**src/rtl/decode_pkg.sv**
```systemverilog
// decode_pkg: opcodes, funct codes, control bit layout and the
// per-instruction decode table shared by the decode stage.
package decode_pkg;

  localparam int CONTROL_REG_SIZE = 8;

  localparam int CTL_REG_WE   = 0;
  localparam int CTL_I_TYPE   = 1;
  localparam int CTL_R_TYPE   = 2;
  localparam int CTL_J_TYPE   = 3;
  localparam int CTL_MEM_WE   = 4;
  localparam int CTL_MEM_WB   = 5;
  localparam int CTL_MEM_READ = 6;
  localparam int CTL_LINK     = 7;

  localparam logic [5:0] OP_RTYPE  = 6'h00;
  localparam logic [5:0] OP_REGIMM = 6'h01;
  localparam logic [5:0] OP_J      = 6'h02;
  localparam logic [5:0] OP_JAL    = 6'h03;
  localparam logic [5:0] OP_BEQ    = 6'h04;
  localparam logic [5:0] OP_BNE    = 6'h05;
  localparam logic [5:0] OP_BLEZ   = 6'h06;
  localparam logic [5:0] OP_BGTZ   = 6'h07;
  localparam logic [5:0] OP_ADDIU  = 6'h09;
  localparam logic [5:0] OP_SLTI   = 6'h0A;
  localparam logic [5:0] OP_ORI    = 6'h0D;
  localparam logic [5:0] OP_LUI    = 6'h0F;
  localparam logic [5:0] OP_LW     = 6'h23;
  localparam logic [5:0] OP_SW     = 6'h2B;

  localparam logic [5:0] FN_JR = 6'h08;

  typedef logic [CONTROL_REG_SIZE-1:0] ctrl_t;

  typedef struct packed {
    ctrl_t ctl;
    logic  wr_rt;
    logic  use_rs;
    logic  use_rt;
  } dec_t;

  typedef enum logic {
    RUN,
    HAZARD
  } state_t;

  function automatic dec_t decode(
    input logic [5:0] op,
    input logic [5:0] fn
  );
    dec_t d;
    d = '0;
    d.use_rs = !(op inside {OP_J, OP_JAL, OP_LUI});
    unique case (op)
      OP_RTYPE: begin
        d.ctl[CTL_R_TYPE] = 1'b1;
        d.ctl[CTL_REG_WE] = (fn != FN_JR);
        d.use_rt = 1'b1;
      end
      OP_ADDIU, OP_SLTI, OP_ORI, OP_LUI: begin
        d.ctl[CTL_REG_WE] = 1'b1;
        d.ctl[CTL_I_TYPE] = 1'b1;
        d.wr_rt = 1'b1;
      end
      OP_LW: begin
        d.ctl[CTL_REG_WE]   = 1'b1;
        d.ctl[CTL_I_TYPE]   = 1'b1;
        d.ctl[CTL_MEM_WB]   = 1'b1;
        d.ctl[CTL_MEM_READ] = 1'b1;
        d.wr_rt = 1'b1;
      end
      OP_SW: begin
        d.ctl[CTL_I_TYPE] = 1'b1;
        d.ctl[CTL_MEM_WE] = 1'b1;
        d.use_rt = 1'b1;
      end
      OP_J: d.ctl[CTL_J_TYPE] = 1'b1;
      OP_JAL: begin
        d.ctl[CTL_J_TYPE] = 1'b1;
        d.ctl[CTL_REG_WE] = 1'b1;
        d.ctl[CTL_LINK]   = 1'b1;
      end
      OP_BEQ, OP_BNE: begin
        d.ctl[CTL_I_TYPE] = 1'b1;
        d.use_rt = 1'b1;
      end
      OP_BLEZ, OP_BGTZ, OP_REGIMM:
        d.ctl[CTL_I_TYPE] = 1'b1;
      default: ;
    endcase
    return d;
  endfunction

endpackage

```
**src/rtl/decode_hazard_stage_if.sv**
```systemverilog
// decode_hazard_stage_if: fetch-side inputs, downstream writer state
// and registered decode outputs of the decode stage.
interface decode_hazard_stage_if #(
  parameter int NUM_STAGES = 3,
  parameter int REG_AW = 5,
  parameter int DATA_W = 32
);
  import decode_pkg::*;

  logic [DATA_W-1:0]            insn;
  logic                         insn_valid;
  logic [DATA_W-1:0]            pc;
  logic [NUM_STAGES*REG_AW-1:0] stage_rd;
  logic [NUM_STAGES-1:0]        stage_we;
  logic [NUM_STAGES-1:0]        stage_is_load;
  logic                         hold_in;
  logic                         flush;

  logic [DATA_W-1:0]           pcOut;
  logic [DATA_W-1:0]           irOut;
  logic [CONTROL_REG_SIZE-1:0] control;
  logic [REG_AW-1:0]           rdOut;
  logic                        valid_out;
  logic [1:0]                  fwd_sel_rs;
  logic [1:0]                  fwd_sel_rt;
  logic                        stall;
  logic [15:0]                 stall_count;

  modport master (
    output insn, insn_valid, pc,
    output stage_rd, stage_we, stage_is_load,
    output hold_in, flush,
    input  pcOut, irOut, control, rdOut, valid_out,
    input  fwd_sel_rs, fwd_sel_rt, stall, stall_count
  );

  modport slave (
    input  insn, insn_valid, pc,
    input  stage_rd, stage_we, stage_is_load,
    input  hold_in, flush,
    output pcOut, irOut, control, rdOut, valid_out,
    output fwd_sel_rs, fwd_sel_rt, stall, stall_count
  );

endinterface

```
**src/rtl/decode_hazard_stage_hazard_match.sv**
```systemverilog
// hazard_match: finds the nearest downstream stage writing a given
// source register; index 0 is nearest and wins.
module hazard_match #(
  parameter int NUM_STAGES = 3,
  parameter int REG_AW = 5,
  parameter int IDX_W = 2
) (
  input  logic [REG_AW-1:0]            src_i,
  input  logic [NUM_STAGES*REG_AW-1:0] stage_rd_i,
  input  logic [NUM_STAGES-1:0]        stage_we_i,
  input  logic [NUM_STAGES-1:0]        stage_is_load_i,
  output logic                         match_o,
  output logic [IDX_W-1:0]             idx_o,
  output logic                         load_o
);

  always_comb begin
    match_o = 1'b0;
    idx_o   = '0;
    load_o  = 1'b0;
    // Walk far to near so the nearest hit overwrites the rest.
    for (int k = NUM_STAGES - 1; k >= 0; k--) begin
      if (stage_we_i[k] &&
          stage_rd_i[k*REG_AW +: REG_AW] == src_i &&
          src_i != '0) begin
        match_o = 1'b1;
        idx_o   = IDX_W'(k);
        load_o  = stage_is_load_i[k];
      end
    end
  end

endmodule

```
**src/rtl/decode_hazard_stage.sv**
```systemverilog
// decode_hazard_stage: MIPS-subset decode with RAW hazard stall logic.
// Define DECODE_FWD_EN to forward from writer stages instead of stalling.
module decode_hazard_stage
  import decode_pkg::*;
#(
  parameter int NUM_STAGES = 3,
  parameter int REG_AW = 5,
  parameter int DATA_W = 32
) (
  input logic clock,
  input logic reset,
  decode_hazard_stage_if.slave bus
);

  localparam int IDX_W =
    (NUM_STAGES > 1) ? $clog2(NUM_STAGES) : 1;

  logic [5:0]        op;
  logic [5:0]        fn;
  logic [REG_AW-1:0] rs;
  logic [REG_AW-1:0] rt;
  logic [REG_AW-1:0] rd_f;
  logic [REG_AW-1:0] rd_sel;
  dec_t              dec;
  logic              v;
  logic              hz;
  logic              rs_hz;
  logic              rt_hz;
  logic              rs_m;
  logic              rt_m;
  logic              rs_ld;
  logic              rt_ld;
  logic [IDX_W-1:0]  rs_idx;
  logic [IDX_W-1:0]  rt_idx;
  logic [1:0]        frs;
  logic [1:0]        frt;

  logic [DATA_W-1:0] pc_q, pc_d;
  logic [DATA_W-1:0] ir_q, ir_d;
  ctrl_t             ctl_q, ctl_d;
  logic [REG_AW-1:0] rd_q, rd_d;
  logic              vld_q, vld_d;
  logic [1:0]        frs_q, frs_d;
  logic [1:0]        frt_q, frt_d;
  logic [15:0]       cnt_q, cnt_d;
  state_t            state_q, state_d;

  assign op   = bus.insn[31:26];
  assign fn   = bus.insn[5:0];
  assign rs   = REG_AW'(bus.insn[25:21]);
  assign rt   = REG_AW'(bus.insn[20:16]);
  assign rd_f = REG_AW'(bus.insn[15:11]);
  assign dec  = decode(op, fn);
  assign v    = bus.insn_valid & (|bus.insn);

  always_comb begin
    rd_sel = '0;
    unique case (1'b1)
      dec.ctl[CTL_R_TYPE]: rd_sel = rd_f;
      dec.wr_rt:           rd_sel = rt;
      dec.ctl[CTL_LINK]:   rd_sel = REG_AW'(31);
      default: ;
    endcase
  end

  hazard_match #(
    .NUM_STAGES(NUM_STAGES),
    .REG_AW(REG_AW),
    .IDX_W(IDX_W)
  ) u_rs_match (
    .src_i(rs),
    .stage_rd_i(bus.stage_rd),
    .stage_we_i(bus.stage_we),
    .stage_is_load_i(bus.stage_is_load),
    .match_o(rs_m),
    .idx_o(rs_idx),
    .load_o(rs_ld)
  );

  hazard_match #(
    .NUM_STAGES(NUM_STAGES),
    .REG_AW(REG_AW),
    .IDX_W(IDX_W)
  ) u_rt_match (
    .src_i(rt),
    .stage_rd_i(bus.stage_rd),
    .stage_we_i(bus.stage_we),
    .stage_is_load_i(bus.stage_is_load),
    .match_o(rt_m),
    .idx_o(rt_idx),
    .load_o(rt_ld)
  );

`ifdef DECODE_FWD_EN
  // Only a load still in the nearest stage has no data to forward.
  assign rs_hz = dec.use_rs & rs_m & (rs_idx == '0) & rs_ld;
  assign rt_hz = dec.use_rt & rt_m & (rt_idx == '0) & rt_ld;
  assign frs = (dec.use_rs & rs_m) ? 2'(rs_idx) + 2'd1 : 2'd0;
  assign frt = (dec.use_rt & rt_m) ? 2'(rt_idx) + 2'd1 : 2'd0;
`else
  logic unused_match;
  assign unused_match = ^{rs_idx, rt_idx, rs_ld, rt_ld};
  assign rs_hz = dec.use_rs & rs_m;
  assign rt_hz = dec.use_rt & rt_m;
  assign frs = 2'd0;
  assign frt = 2'd0;
`endif

  assign hz = v & ~bus.flush & (rs_hz | rt_hz);
  assign bus.stall = ~reset & (bus.hold_in | hz);

  always_comb begin
    pc_d    = pc_q;
    ir_d    = ir_q;
    ctl_d   = ctl_q;
    rd_d    = rd_q;
    vld_d   = vld_q;
    frs_d   = frs_q;
    frt_d   = frt_q;
    cnt_d   = cnt_q;
    state_d = state_q;
    if (!bus.hold_in) begin
      if (hz || bus.flush || !v) begin
        ir_d  = '0;
        ctl_d = '0;
        rd_d  = '0;
        vld_d = 1'b0;
        frs_d = 2'd0;
        frt_d = 2'd0;
      end else begin
        pc_d  = bus.pc;
        ir_d  = bus.insn;
        ctl_d = dec.ctl;
        rd_d  = rd_sel;
        vld_d = 1'b1;
        frs_d = frs;
        frt_d = frt;
      end
      if (hz && cnt_q != 16'hFFFF) begin
        cnt_d = cnt_q + 16'd1;
      end
      if (bus.flush) begin
        state_d = RUN;
      end else begin
        unique case (state_q)
          RUN:    if (hz)  state_d = HAZARD;
          HAZARD: if (!hz) state_d = RUN;
          default: state_d = RUN;
        endcase
      end
    end
  end

  always_ff @(posedge clock) begin
    if (reset) begin
      pc_q    <= '0;
      ir_q    <= '0;
      ctl_q   <= '0;
      rd_q    <= '0;
      vld_q   <= 1'b0;
      frs_q   <= 2'd0;
      frt_q   <= 2'd0;
      cnt_q   <= '0;
      state_q <= RUN;
    end else begin
      pc_q    <= pc_d;
      ir_q    <= ir_d;
      ctl_q   <= ctl_d;
      rd_q    <= rd_d;
      vld_q   <= vld_d;
      frs_q   <= frs_d;
      frt_q   <= frt_d;
      cnt_q   <= cnt_d;
      state_q <= state_d;
    end
  end

  assign bus.pcOut       = pc_q;
  assign bus.irOut       = ir_q;
  assign bus.control     = ctl_q;
  assign bus.rdOut       = rd_q;
  assign bus.valid_out   = vld_q;
  assign bus.fwd_sel_rs  = frs_q;
  assign bus.fwd_sel_rt  = frt_q;
  assign bus.stall_count = cnt_q;

endmodule

```
**src/flat_wrapper.sv**
```systemverilog
// flat-port wrapper written by rule: the top's interface ports become plain ports
module decode_hazard_stage_flat import decode_pkg::*;
#(
  parameter int NUM_STAGES = 3,
  parameter int REG_AW = 5,
  parameter int DATA_W = 32
)
  (clock, reset, bus_insn, bus_insn_valid, bus_pc, bus_stage_rd, bus_stage_we, bus_stage_is_load, bus_hold_in, bus_flush, bus_pcOut, bus_irOut, bus_control, bus_rdOut, bus_valid_out, bus_fwd_sel_rs, bus_fwd_sel_rt, bus_stall, bus_stall_count);
  decode_hazard_stage_if #(.NUM_STAGES(NUM_STAGES), .REG_AW(REG_AW), .DATA_W(DATA_W)) bus_i ();
  input logic clock;
  input logic reset;
  input wire logic [$bits(bus_i.insn)-1:0] bus_insn;
  input wire logic [$bits(bus_i.insn_valid)-1:0] bus_insn_valid;
  input wire logic [$bits(bus_i.pc)-1:0] bus_pc;
  input wire logic [$bits(bus_i.stage_rd)-1:0] bus_stage_rd;
  input wire logic [$bits(bus_i.stage_we)-1:0] bus_stage_we;
  input wire logic [$bits(bus_i.stage_is_load)-1:0] bus_stage_is_load;
  input wire logic [$bits(bus_i.hold_in)-1:0] bus_hold_in;
  input wire logic [$bits(bus_i.flush)-1:0] bus_flush;
  output wire logic [$bits(bus_i.pcOut)-1:0] bus_pcOut;
  output wire logic [$bits(bus_i.irOut)-1:0] bus_irOut;
  output wire logic [$bits(bus_i.control)-1:0] bus_control;
  output wire logic [$bits(bus_i.rdOut)-1:0] bus_rdOut;
  output wire logic [$bits(bus_i.valid_out)-1:0] bus_valid_out;
  output wire logic [$bits(bus_i.fwd_sel_rs)-1:0] bus_fwd_sel_rs;
  output wire logic [$bits(bus_i.fwd_sel_rt)-1:0] bus_fwd_sel_rt;
  output wire logic [$bits(bus_i.stall)-1:0] bus_stall;
  output wire logic [$bits(bus_i.stall_count)-1:0] bus_stall_count;
  assign bus_i.insn = bus_insn;
  assign bus_i.insn_valid = bus_insn_valid;
  assign bus_i.pc = bus_pc;
  assign bus_i.stage_rd = bus_stage_rd;
  assign bus_i.stage_we = bus_stage_we;
  assign bus_i.stage_is_load = bus_stage_is_load;
  assign bus_i.hold_in = bus_hold_in;
  assign bus_i.flush = bus_flush;
  assign bus_pcOut = bus_i.pcOut;
  assign bus_irOut = bus_i.irOut;
  assign bus_control = bus_i.control;
  assign bus_rdOut = bus_i.rdOut;
  assign bus_valid_out = bus_i.valid_out;
  assign bus_fwd_sel_rs = bus_i.fwd_sel_rs;
  assign bus_fwd_sel_rt = bus_i.fwd_sel_rt;
  assign bus_stall = bus_i.stall;
  assign bus_stall_count = bus_i.stall_count;
  decode_hazard_stage #(.NUM_STAGES(NUM_STAGES), .REG_AW(REG_AW), .DATA_W(DATA_W)) u_core (.clock(clock), .reset(reset), .bus(bus_i));
endmodule
```
**config.mk**
```make
export PLATFORM = asap7
export DESIGN_NAME = decode_hazard_stage_flat
export DESIGN_NICKNAME = d
export VERILOG_FILES = /design/src/rtl/decode_pkg.sv /design/src/rtl/decode_hazard_stage_if.sv /design/src/rtl/decode_hazard_stage_hazard_match.sv /design/src/rtl/decode_hazard_stage.sv /design/src/flat_wrapper.sv
export SDC_FILE = /design/constraint.sdc
export NUM_CORES = 1
export LEC_CHECK = 0
export ABC_AREA = 1
export BUFFER_PORTS_ARGS = -buffer_cell BUFx2_ASAP7_75t_R
export CORE_MARGIN = 2
export CORE_UTILIZATION = 35
export CORNER = TC
export DETAILED_ROUTE_END_ITERATION = 7
export PLACE_DENSITY = 0.58
export SLEW_MARGIN = 0
export SYNTH_ARGS = -nofsm -noshare
export SYNTH_HDL_FRONTEND = slang
export SYNTH_SLANG_ARGS = --single-unit
```
**constraint.sdc**
```tcl
# times in ps, capacitances in fF
create_clock -name clock -period 420 [get_ports clock]
set_input_delay 21 -clock clock [delete_from_list [all_inputs] [get_ports clock]]
set_output_delay 21 -clock clock [all_outputs]
set_load 2 [all_outputs]
```
== Word-level counts from Yosys, hierarchy flattened ==
Cells that the tools add are included.
Word-level totals
  word-level logic and storage cells: 89
  latch bits: 0
  memories: 0
  input port bits: 90
  register bits: 94
  memory bits (writable): 0
  memory bits (read-only): 0
  output and inout bits: 99
Operators by class
  divide/modulo/power cells: 0
  bitwise operators: 12
  multiply operators: 0
  reduce and logical (&&, ||, !) cells: 29
  shift-type cells: 0
  eq/ne operators: 21
  mux-type cells: 20
  order comparisons: 0
  $add $sub $neg: 1
Operator list (number)
  32-bit 2-to-1 mux: 1
  32-bit OR reduction: 1
  5-bit == test: 6
  6-bit by 3-bit == test with 1-bit output (second input constant): 4
  6-bit by 4-bit == test with 1-bit output (second input constant): 4
  16-bit by 1-bit adder with 16-bit output (second input constant): 1
  16-bit != test (second input constant): 1
  5-bit case mux with 3 select lines: 1
  1-bit 2-to-1 mux: 14
  1-bit logical AND: 13
  6-bit by 2-bit == test with 1-bit output (second input constant): 2
  6-bit == test (second input constant): 2
  11-bit OR reduction: 1
  5-bit nonzero test: 2
  8-bit 2-to-1 mux: 1
  1-bit AND: 6
  6-bit by 1-bit == test with 1-bit output (second input constant): 1
  6-bit logical NOT: 1
  6-bit by 4-bit != test with 1-bit output (second input constant): 1
  6-bit OR reduction: 1
  5-bit 2-to-1 mux: 1
  5-bit OR reduction: 1
  1-bit NOT: 4
  2-bit AND reduction: 2
  8 further kinds: 11

== Logic depth before layout (Yosys ltp) ==
Gate-level depths: netlist (run 1).
  depth in word-level cells: 13
  gate-level depth with buffers: 13
  gate-level depth less buffers: 12

== Cells and area by module ==
A second synthesis (run 1) with hierarchy kept.
Unflattened totals
  cells, all modules: 729
  area total of the unflattened synthesis: 87.742 um^2
By module, submodules not included
  decode_hazard_stage: times used 1, area each 72.842 um^2, sequential area each 27.119 um^2, cells each 609
  hazard_match: times used 2, area each 7.450 um^2, sequential area each 0.000 um^2, cells each 60

== Worst setup path after synthesis (run 1) ==
OpenSTA, ideal clock, no wires.
  path kind: register to register
  from: reg u_core.cnt_q[0] (netlist: u_core.bus.stall_count[0])
  to: reg u_core.cnt_q[0] (netlist: u_core.bus.stall_count[0])
  data arrival time: 294.1 ps
  path slack: 117.8 ps
  buffers on the path: 1
  cell stages (with the launch flop): 11
  cell sequence: DFFHQNx1 > NOR3x1 > NAND3x1 > NOR3x1 > NAND3x1 > NOR2x1 > NAND2x1 > NAND2x2 > BUFx6f > OAI21x1 > AOI21x1
Between the ends
  word-level cells in the longest chain between the ends: 3
  elaborated cells between the ends (all ways): 4
RTL lines
  start, declared: line decode_hazard_stage.sv:45  | logic [15:0] cnt_q, cnt_d;
  start signal, assigned: line decode_hazard_stage.sv:173  | cnt_q <= cnt_d;
  branches (longest 3 deep; another with 16-bit by 1-bit adder with 16-bit output)
Several ways; the timed one is not identified.
A chain may end at the register's enable or synchronous reset.

== Worst setup path in the final report (run 1) ==
  from: reg u_core.cnt_q[0] (netlist: u_core.bus.stall_count[0])
  to: reg u_core.cnt_q[8] (netlist: u_core.bus.stall_count[8])
The elaborated chain is that of the path after synthesis.

==> impl_metrics.ini, run 1 <==
[setup_path]
cp_data_required_time_ps = 476
slowest_delay_ps = 79
start_kind = register
crit_path_max_fanout = 16
cp_num_buf_inv = 0
cp_top_family = simple AND/OR/NAND/NOR gates
path_cells = NOR3x1 -> NAND3x1 -> NOR3x1 -> NAND3x1 -> NOR2x1 -> NAND2x1 -> NAND2x2 -> OA21x2 -> NOR2x1
worst_ep_arrival_time_ps = 398
crit_path_end_kind = register
crit_slowest_cell = DFFHQNx1
critical_path_class = reg2reg

[synthesis]
synth.top_cell.area_share_pct = 32.8
synth_top_area_cell = DFFHQNx1
yosysSeqAreaShare_pct = 32.8
synth_area_per_cell_um2 = 0.125
synth_area_leaders = DFFHQNx1 (33%), AOI21x1 (8.3%), NOR2x1 (7.7%), OAI21x1 (7.5%), INVx1 (6.1%)
syn_inst = 663
ys_ff_latch = 93
syn-cell-area_um2 = 82.6
ys_warn_count = 1
synthDistinctLibCells = 33

[power_and_ir_drop]
combPwrFrac_pct = 21.5
swShare_pct = 30.5
ir_drop_v = 0.00172
seqPwrFrac_pct = 47.3
power.density_nw_per_um2 = 5450
intPower_mw = 0.405
power_frac_clock_pct = 31.2
total_power_mw = 0.583
p_leak_nw = 97.2
power_switching_mw = 0.178

[cells_and_area]
area_growth_pct = 29.6
antennaDiodeCount = 0
seq_area_um2 = 27.1
fin_nets = 1039
fillerInstances = 1210
multiInputGateArea_um2 = 45.8
drive_gt1_share_pct = 45.2

[floorplan]
rows = 56
chipWidth_um = 19.4
io_pins = 189
dieArea_um2 = 375
initial_core_util_pct = 35.8
die_y_um = 19.4
core_area_um2 = 231

[sta]
rsz0062_at_grt = false
fin_skew_ps = 4.00
report.final.slew_viol_count = 0
setup_viol = 0
tns_ps = 0
relSlewSlack_pct = 49.2
fin_crit_ps = 343
worstMarginPinSlew_ps = 163
period_share_pct = 81.6
hold_viol_final = 0
fmax_mhz = 2920

[place]
dpl.hpwl_mm = 1.55
port_buffers = 181
gp_congestion = 0.536

[grt]
grt_pass1_vias = 5741
gr-total-overflow = 0
track_usage_pct = 6.53
grt_max_degree = 48
grt_pass1_wl_mm = 3.10

[cts]
clockBufferDepth = 2
cts_htree_levels = 3
clk_latency_ps = 67
cts-buffers-inserted = 9
path_clk_slew_ps = 36
ctsRootBufferMaster = BUFx4
cts_resized = 0
tritoncts = done
clock-sinks = 93

[routing]
routed_wl_mm = 2.05
first_pass_iters = 4
drc = 0
wl_per_cell_um = 1.92
vias = 6231
ant_nets = 0
avgViaCountPerCell = 5.85
drtIter0Drc = 73

[outcome]
status = finished clean

[hold_path]
holdCritPathClass = in2reg

[job]
drv_cap = 0
==> path summary, 6_finish.rpt <==
path / endpoint / slack (ps) / from / cells after the start
setup / recovery: u_core.bus.stall_count[8]$_SDFFE_PP0P_ / 77 / u_core.bus.stall_count[0]$_SDFFE_PP0P_ / 9
hold / removal: u_core.bus.pcOut[12]$_SDFFE_PP0P_ / 2 / bus_pc[12] / 5
setup reg to reg: u_core.bus.stall_count[8]$_SDFFE_PP0P_ / 77 / u_core.bus.stall_count[0]$_SDFFE_PP0P_ / 9
hold reg to reg: u_core.bus.pcOut[18]$_SDFFE_PP0P_ / 51 / u_core.bus.pcOut[18]$_SDFFE_PP0P_ / 1
==> sequential cells by signal (all words and copies together) (netlist names) <==
name / flops
u_core.bus.valid_out: 1
u_core.bus.stall_count: 16
u_core.bus.irOut: 32
u_core.bus.control: 7
u_core.bus.pcOut: 32
u_core.bus.rdOut: 5
==> cells by family (layout without fill, tap and decap cells) <==
family	count (synthesis)	in the layout	share of synthesized area, %
xor gates and xnor gates	40	40	7.76
other	1	4	0.0529
buffers and inverters	159	447	11.8
AOI/OAI and AO/OA	171	171	22.7
and+or+nand+nor	199	199	24.9
DFF	93	93	32.8
==> layer usage <==
layer	part of all wire [%]	vias up	routed length, um	global-route usage (%)
M1	-	2625	-	-
M2	41	3210	848	14.6
M3	43	299	880	12.0
M4	11	97	226	3.71
M5	4.7	0	96	1.83
M6	0	0	0	0
M7	0	-	0	0
==> cell type report <==
type	count	share of cell area (%)
clock buffers	10	1.27
clock inverters	6	0.831
inverters	120	5.03
multi-input cells	410	42.7
flip-flops and latches	93	25.3
well taps	112	3.05
tie cells	4	0.163
repair buffers	311	21.6
==> per-stage QoR <==
| step | worst slack, ps | hold WS (ps) | util, % | instances | area (um^2) |
|---|---|---|---|---|---|
| after floorplan | 118 | 28.0 | - | 666 | 82.8 |
| after global placement | 71.3 | 47.1 | 41.6 | 930 | 96.1 |
| after detailed placement | 69.4 | 47.1 | 41.6 | 930 | 96.1 |
| after CTS | 77.4 | 0.00165 | 45.8 | 1049 | 106 |
| after global routing | 59.6 | 0.122 | 46.3 | 1066 | 107 |
| final | 77.4 | 2.37 | 46.3 | 1066 | 107 |
==> worst reg2reg max path, stage by stage, from the launching register on <==
cell	delay, ps
DFFHQNx1	79
NOR3x1	30
NAND3x1	26
NOR3x1	27
NAND3x1	33
NOR2x1	27
NAND2x1	22
NAND2x2	35
OA21x2	42
NOR2x1	10
==> cells in the mapped netlist, drive strengths merged <==
library cell	n
OAI22	2
OAI21	53
AOI22	3
OR3	5
DFFHQN	93
OA21	4
TIELO	1
NAND2	37
AND3	8
AO21	46
BUF	39
NAND3	18
XOR2	18
AO22	3
NOR3	9
INV	120
OR4	1
XNOR2	22
AND2	44
OA211	1
NOR2	75
AOI21	59
AND4	2
==> repair_timing <==
item,CTS,global route
setup buffers,0,0
hold buffers,103,17
setup endpoints to repair,0,0
endpoints found under the hold margin,68,17
==> power by group through the flow <==
stage | clock network [mW] | logic [mW] | registers (mW)
final | 0.182 | 0.125 | 0.276
after global routing | 0.194 | 0.132 | 0.276
after CTS | 0.186 | 0.124 | 0.276
after detailed placement | 0 | 0.107 | 0.288
after global placement | 0 | 0.107 | 0.288
after floorplan | 0 | 0.0765 | 0.287
==> placed cells by master, fill, tap and decap left out, types with 3 or more instances in the layout <==
| master | instances |
|---|---|
| BUFx2 | 301 |
| INVx1 | 113 |
| DFFHQNx1 | 93 |
| NOR2x1 | 73 |
| AOI21x1 | 59 |
| OAI21x1 | 53 |
| AO21x1 | 46 |
| AND2x2 | 34 |
| NAND2x1 | 33 |
| XNOR2x2 | 22 |
| XOR2x2 | 18 |
| NAND3x1 | 18 |
| AND2x4 | 10 |
| BUFx4 | 9 |
| AND3x1 | 8 |
| NOR3x1 | 7 |
| INVx2 | 5 |
| OR3x1 | 5 |
| BUFx3 | 5 |
| BUFx6f | 5 |
| NAND2x2 | 4 |
| OA21x2 | 4 |
| TIELOx1 | 4 |
| AO22x1 | 3 |
| AOI22x1 | 3 |
| INVx5 | 3 |
Power figures use the tool's default switching activity.
==> run 2, diff against run 1 <==
==> constraint.sdc (replaced) <==
# times in ps, capacitances in fF
create_clock -name clock -period 340 [get_ports clock]
set_input_delay 17 -clock clock [delete_from_list [all_inputs] [get_ports clock]]
set_output_delay 17 -clock clock [all_outputs]
set_load 2 [all_outputs]
==> run 2 against run 1 <==
  * Cell count increased by 2.1%
  * Critical endpoint is now u_core.bus.stall_count[13]$_SDFFE_PP0P_
  * Clock power increased by 18%
  * Highest routed layer unchanged
  * Non-clock buffer count increased by 22
  * First-iteration DRC count increased by 64%
  * Via count increased by 2.1%
==> impl_metrics.ini, run 2 (synthesis results as in run 1) <==
[outcome]
status = finished clean

[power_and_ir_drop]
total_power_mw = 0.716
combPwrFrac_pct = 22.4
power_frac_clock_pct = 30.0
swShare_pct = 29.5
power_switching_mw = 0.211
seqPwrFrac_pct = 47.7
ir_drop_v = 0.00187
power.density_nw_per_um2 = 6580
p_leak_nw = 99.6
intPower_mw = 0.504

[sta]
worstMarginPinSlew_ps = 105
fin_crit_ps = 317
period_share_pct = 93.2
setup_viol = 0
setup_ws_ps = 23.2
report.final.slew_viol_count = 0
hold_viol_final = 0
fmax_mhz = 3160
tns_ps = 0
relSlewSlack_pct = 67.3
rsz0062_at_grt = false
fin_skew_ps = 4.32

[cts]
ctsRootBufferMaster = BUFx4
clockBufferDepth = 2
clk_latency_ps = 67
cts_resized = 0
cts_htree_levels = 3
path_clk_slew_ps = 31
clock-sinks = 93
tritoncts = done
cts_setup_buffers = 0
cts-buffers-inserted = 9
hold_buffers = 126

[setup_path]
crit_cells = 10
ff2ff_setup_slack_ps = 23
cp_top_family = simple AND/OR/NAND/NOR gates
cp_num_buf_inv = 2
rr_worst_depth = 10
rr_endpoint = u_core.bus.stall_count[13]$_SDFFE_PP0P_
timing.rr.start = u_core.bus.stall_count[4]$_SDFFE_PP0P_
crit_path_end_kind = register
crit_top_cell = NAND3x1
start_kind = register
crit_path_max_fanout = 11
slowest_delay_ps = 70
cp_data_required_time_ps = 401
critical_path_class = reg2reg
path_cells = INVx2 -> NAND3x1 -> NOR3x1 -> NAND3x1 -> NOR2x1 -> NAND2x1 -> NAND2x2 -> BUFx6f -> OAI21x1 -> AOI21x1
worst_ep_arrival_time_ps = 378
crit_slowest_cell = DFFHQNx1

[cells_and_area]
area_growth_pct = 31.6
fin_cells = 1088
antennaDiodeCount = 0
final_common_cell = BUFx2
drive_gt1_share_pct = 46.4
fin_nets = 1061
mostFrequentLayoutCells = BUFx2 (317), INVx1 (113), DFFHQNx1 (93)

[grt]
grt_pass1_wl_mm = 3.22
gr-total-overflow = 0
track_usage_pct = 6.74
grt_max_degree = 48
grt_pass1_vias = 6095

[place]
dp_cells = 936
port_buffers = 181
pre_cts_ws_ps = 22.5
dpl.hpwl_mm = 1.55
gp_congestion = 0.546

[job]
drv_cap = 0

[routing]
drc = 0
wl_per_cell_um = 1.94
vias = 6362
routed_wl_mm = 2.11
avgViaCountPerCell = 5.85
first_pass_iters = 4
ant_nets = 0
drtIter0Drc = 120

[hold_path]
hold_path_depth = 3
holdCritPathClass = in2reg
hold_path_end = u_core.bus.rdOut[4]$_SDFFE_PP0N_
hp-start = reset

[floorplan]
rows = 56
dieArea_um2 = 375
io_pins = 189
die_y_um = 19.4
initial_core_util_pct = 35.8
core_area_um2 = 231
chipWidth_um = 19.4
run 2: layer usage:
metal	part of all wire [%]	wire length, um	global-route usage [%]	vias to the layer above
M3	44	921	12.7	327
M2	40	846	14.7	3275
M5	5.1	108	2.24	0
M1	-	-	-	2668
M6	0	0	0	0
M4	11	232	3.49	92
M7	0	0	0	-
run 2: worst register-to-register path, stage delays in order (launching register included):
cell and delay [ps]:
DFFHQNx1 70, INVx2 19, NAND3x1 27, NOR3x1 27, NAND3x1 33, NOR2x1 27
NAND2x1 22, NAND2x2 29, BUFx6f 31, OAI21x1 15, AOI21x1 13
run 2: final cells by class:
cell class | count | area, um^2
clock inverters | 5 | 0.685
tie cells | 4 | 0.175
clock buffers | 11 | 1.47
inverters | 120 | 5.38
fillers | 1207 | 122
well taps | 112 | 3.27
multi-input cells | 410 | 45.8
flip-flops and latches | 93 | 27.1
repair buffers | 333 | 24.9
run 2: metrics by stage:
step	cell area [um^2]	hold WS, ps	utilization [%]
global route	109	0.283	47.1
global placement	96.7	43.2	41.9
CTS	108	0.0209	46.8
detailed placement	96.7	43.4	41.9
floorplan	82.8	24.0	-
finish	109	2.28	47.1
run 2: power by group through the flow:
stage | registers [mW] | logic, mW | clock network [mW]
floorplan | 0.355 | 0.0945 | 0
global placement | 0.355 | 0.133 | 0
detailed placement | 0.355 | 0.134 | 0
CTS | 0.341 | 0.159 | 0.219
global route | 0.342 | 0.169 | 0.227
finish | 0.341 | 0.160 | 0.215
run 2: worst max-delay path by stage:
| stage | start | slack [ps] | end |
|---|---|---|---|
| 2_1_floorplan | u_core.bus.stall_count[0]$_SDFFE_PP0P_ | 38 | u_core.bus.stall_count[0]$_SDFFE_PP0P_ |
| 3_3_place_gp | bus_insn[31] | 25 | u_core.bus.pcOut[11]$_SDFFE_PP0P_ |
| 3_5_place_dp | bus_insn[31] | 22 | u_core.bus.pcOut[16]$_SDFFE_PP0P_ |
| 4_1_cts | u_core.bus.stall_count[4]$_SDFFE_PP0P_ | 21 | u_core.bus.stall_count[13]$_SDFFE_PP0P_ |
| 5_1_grt | u_core.bus.stall_count[4]$_SDFFE_PP0P_ | 8 | u_core.bus.stall_count[1]$_SDFFE_PP0P_ |
| 6_report | u_core.bus.stall_count[4]$_SDFFE_PP0P_ | 23 | u_core.bus.stall_count[13]$_SDFFE_PP0P_ |
==> run 3, diff against run 2 <==
--- a/config.mk
+++ b/config.mk
@@ -11,8 +11,7 @@
 export CORE_UTILIZATION = 35
 export CORNER = TC
 export DETAILED_ROUTE_END_ITERATION = 7
-export PLACE_DENSITY = 0.58
-export SLEW_MARGIN = 0
+export RECOVER_POWER = 50
 export SYNTH_ARGS = -nofsm -noshare
 export SYNTH_HDL_FRONTEND = slang
 export SYNTH_SLANG_ARGS = --single-unit
==> run 3 against run 2 <==
  * Combinational power about the same
  * Critical path type unchanged
  * Critical endpoint is now u_core.bus.stall_count[5]$_SDFFE_PP0P_
  * Critical path depth unchanged
  * Register-to-register slack worse by 2 ps
==> impl_metrics.ini, run 3 (synthesis results as in run 1) <==
[outcome]
status = finished clean

[routing]
routed_wl_mm = 2.09
vias = 6319
m3_length_um = 934
wl_per_cell_um = 1.93
ant_nets = 0
drtIter0Drc = 59
avgViaCountPerCell = 5.82
first_pass_iters = 4
m2_length_um = 823
drc = 0
dr_wl_m4_um = 223

[setup_path]
rr_worst_depth = 10
ff2ff_setup_slack_ps = 22
worst_ep_arrival_time_ps = 380
start_kind = register
crit_path_max_fanout = 8
critical_path_class = reg2reg
crit_top_cell = NAND3x1
rr_endpoint = u_core.bus.stall_count[5]$_SDFFE_PP0P_
cp_data_required_time_ps = 402
crit_path_end_kind = register
path_cells = INVx2 -> NAND3x1 -> NOR3x1 -> NAND3x1 -> NOR2x1 -> NAND2x1 -> NAND2x2 -> BUFx3 -> OAI21x1 -> AOI21x1
slowest_delay_ps = 71
crit_slowest_cell = DFFHQNx1
timing.rr.start = u_core.bus.stall_count[4]$_SDFFE_PP0P_

[cts]
cts_htree_levels = 3
clk_latency_ps = 66
ctsRootBufferMaster = BUFx4
cts_setup_buffers = 0
path_clk_slew_ps = 31
hold_buffers = 134
cts-buffers-inserted = 9
clockBufferDepth = 2
cts_resized = 0
tritoncts = done
clock-sinks = 93

[grt]
grt_use_m3_pct = 12.7
grt_max_degree = 48
gr-total-overflow = 0
m2_usage_pct = 14.5
grt_use_m4_pct = 3.48
grt_pass1_wl_mm = 3.19
gr-max-usage-layer = M2
grt_pass1_vias = 6047
track_usage_pct = 6.71

[sta]
hold_viol_final = 0
report.final.slew_viol_count = 0
tns_ps = 0
relSlewSlack_pct = 61.8
worstMarginPinSlew_ps = 122
setup_ws_ps = 21.6
fin_crit_ps = 318
fmax_mhz = 3140
period_share_pct = 93.7
fin_hold_ws_ps = 2.66
fin_skew_ps = 3.80
setup_viol = 0
rsz0062_at_grt = false

[cells_and_area]
area_growth_pct = 31.1
fin_nets = 1059
antennaDiodeCount = 0
final_common_cell = BUFx2
mostFrequentLayoutCells = BUFx2 (318), INVx1 (114), DFFHQNx1 (93)
drive_gt1_share_pct = 46.1
final_util_pct = 46.9

[place]
gp_congestion = 0.539
port_buffers = 181
pre_cts_ws_ps = 21.4
dpl.hpwl_mm = 1.55

[hold_path]
hp-start = bus_insn[13]
holdCritPathClass = in2reg
hold_path_end = u_core.bus.irOut[13]$_SDFFE_PP0N_
hold_path_depth = 4

[floorplan]
core_area_um2 = 231
die_y_um = 19.4
chipWidth_um = 19.4
rows = 56
initial_core_util_pct = 35.8
dieArea_um2 = 375
io_pins = 189

[power_and_ir_drop]
power.density_nw_per_um2 = 6570
total_power_mw = 0.712
ir_drop_v = 0.00218
p_leak_nw = 98.7

[job]
drv_cap = 0
## run 3: final cells by class
cell class	instances	area (um^2)
Fill cell	1192	123
Multi-Input combinational cell	410	45.8
Sequential cell	93	27.1
Timing Repair Buffer	331	24.6
Inverter	120	5.37
Tap cell	112	3.27
Clock buffer	10	1.36
Clock inverter	5	0.714
Tie cell	4	0.175
## run 3: worst max-delay path by stage
stage	start	end	depth (start not counted)	slack, ps
2_1_floorplan	u_core.bus.stall_count[0]$_SDFFE_PP0P_	u_core.bus.stall_count[0]$_SDFFE_PP0P_	10	38
3_3_place_gp	bus_insn[31]	u_core.bus.control[0]$_SDFFE_PP0N_	12	24
3_5_place_dp	bus_insn[31]	u_core.bus.control[0]$_SDFFE_PP0N_	12	21
4_1_cts	u_core.bus.stall_count[4]$_SDFFE_PP0P_	u_core.bus.stall_count[5]$_SDFFE_PP0P_	10	21
5_1_grt	u_core.bus.stall_count[4]$_SDFFE_PP0P_	u_core.bus.stall_count[5]$_SDFFE_PP0P_	10	4
6_report	u_core.bus.stall_count[4]$_SDFFE_PP0P_	u_core.bus.stall_count[5]$_SDFFE_PP0P_	10	22
## run 3: where the power goes
group	internal (mW)	total, mW	switching [mW]	leakage [nW]
Sequential	0.334	0.341	0.00677	20.5
Clock	0.0865	0.212	0.126	2.40
Combinational	0.0785	0.159	0.0806	75.7
Total	0.499	0.712	0.213	98.7
## run 3: metrics by stage
step                cell area [um^2]  cells
floorplan                       82.8    666
global placement                96.3    933
detailed placement              96.3    933
CTS                              108   1082
global route                     108   1085
finish                           108   1085
## run 3: worst max-delay path, delay by kind of cell, from the launching register on
family,cells,cell delay [ps]
buffers and inverters,2,51
AO/OA/AOI/OAI,2,31
flip-flops,1,71
AND/OR/NAND/NOR,6,157
## run 3: layer usage
layer | share of wire, % | vias to the layer above
M4 | 11 | 95
M5 | 5.1 | 0
M7 | 0 | -
M6 | 0 | 0
M3 | 45 | 323
M1 | - | 2664
M2 | 39 | 3237
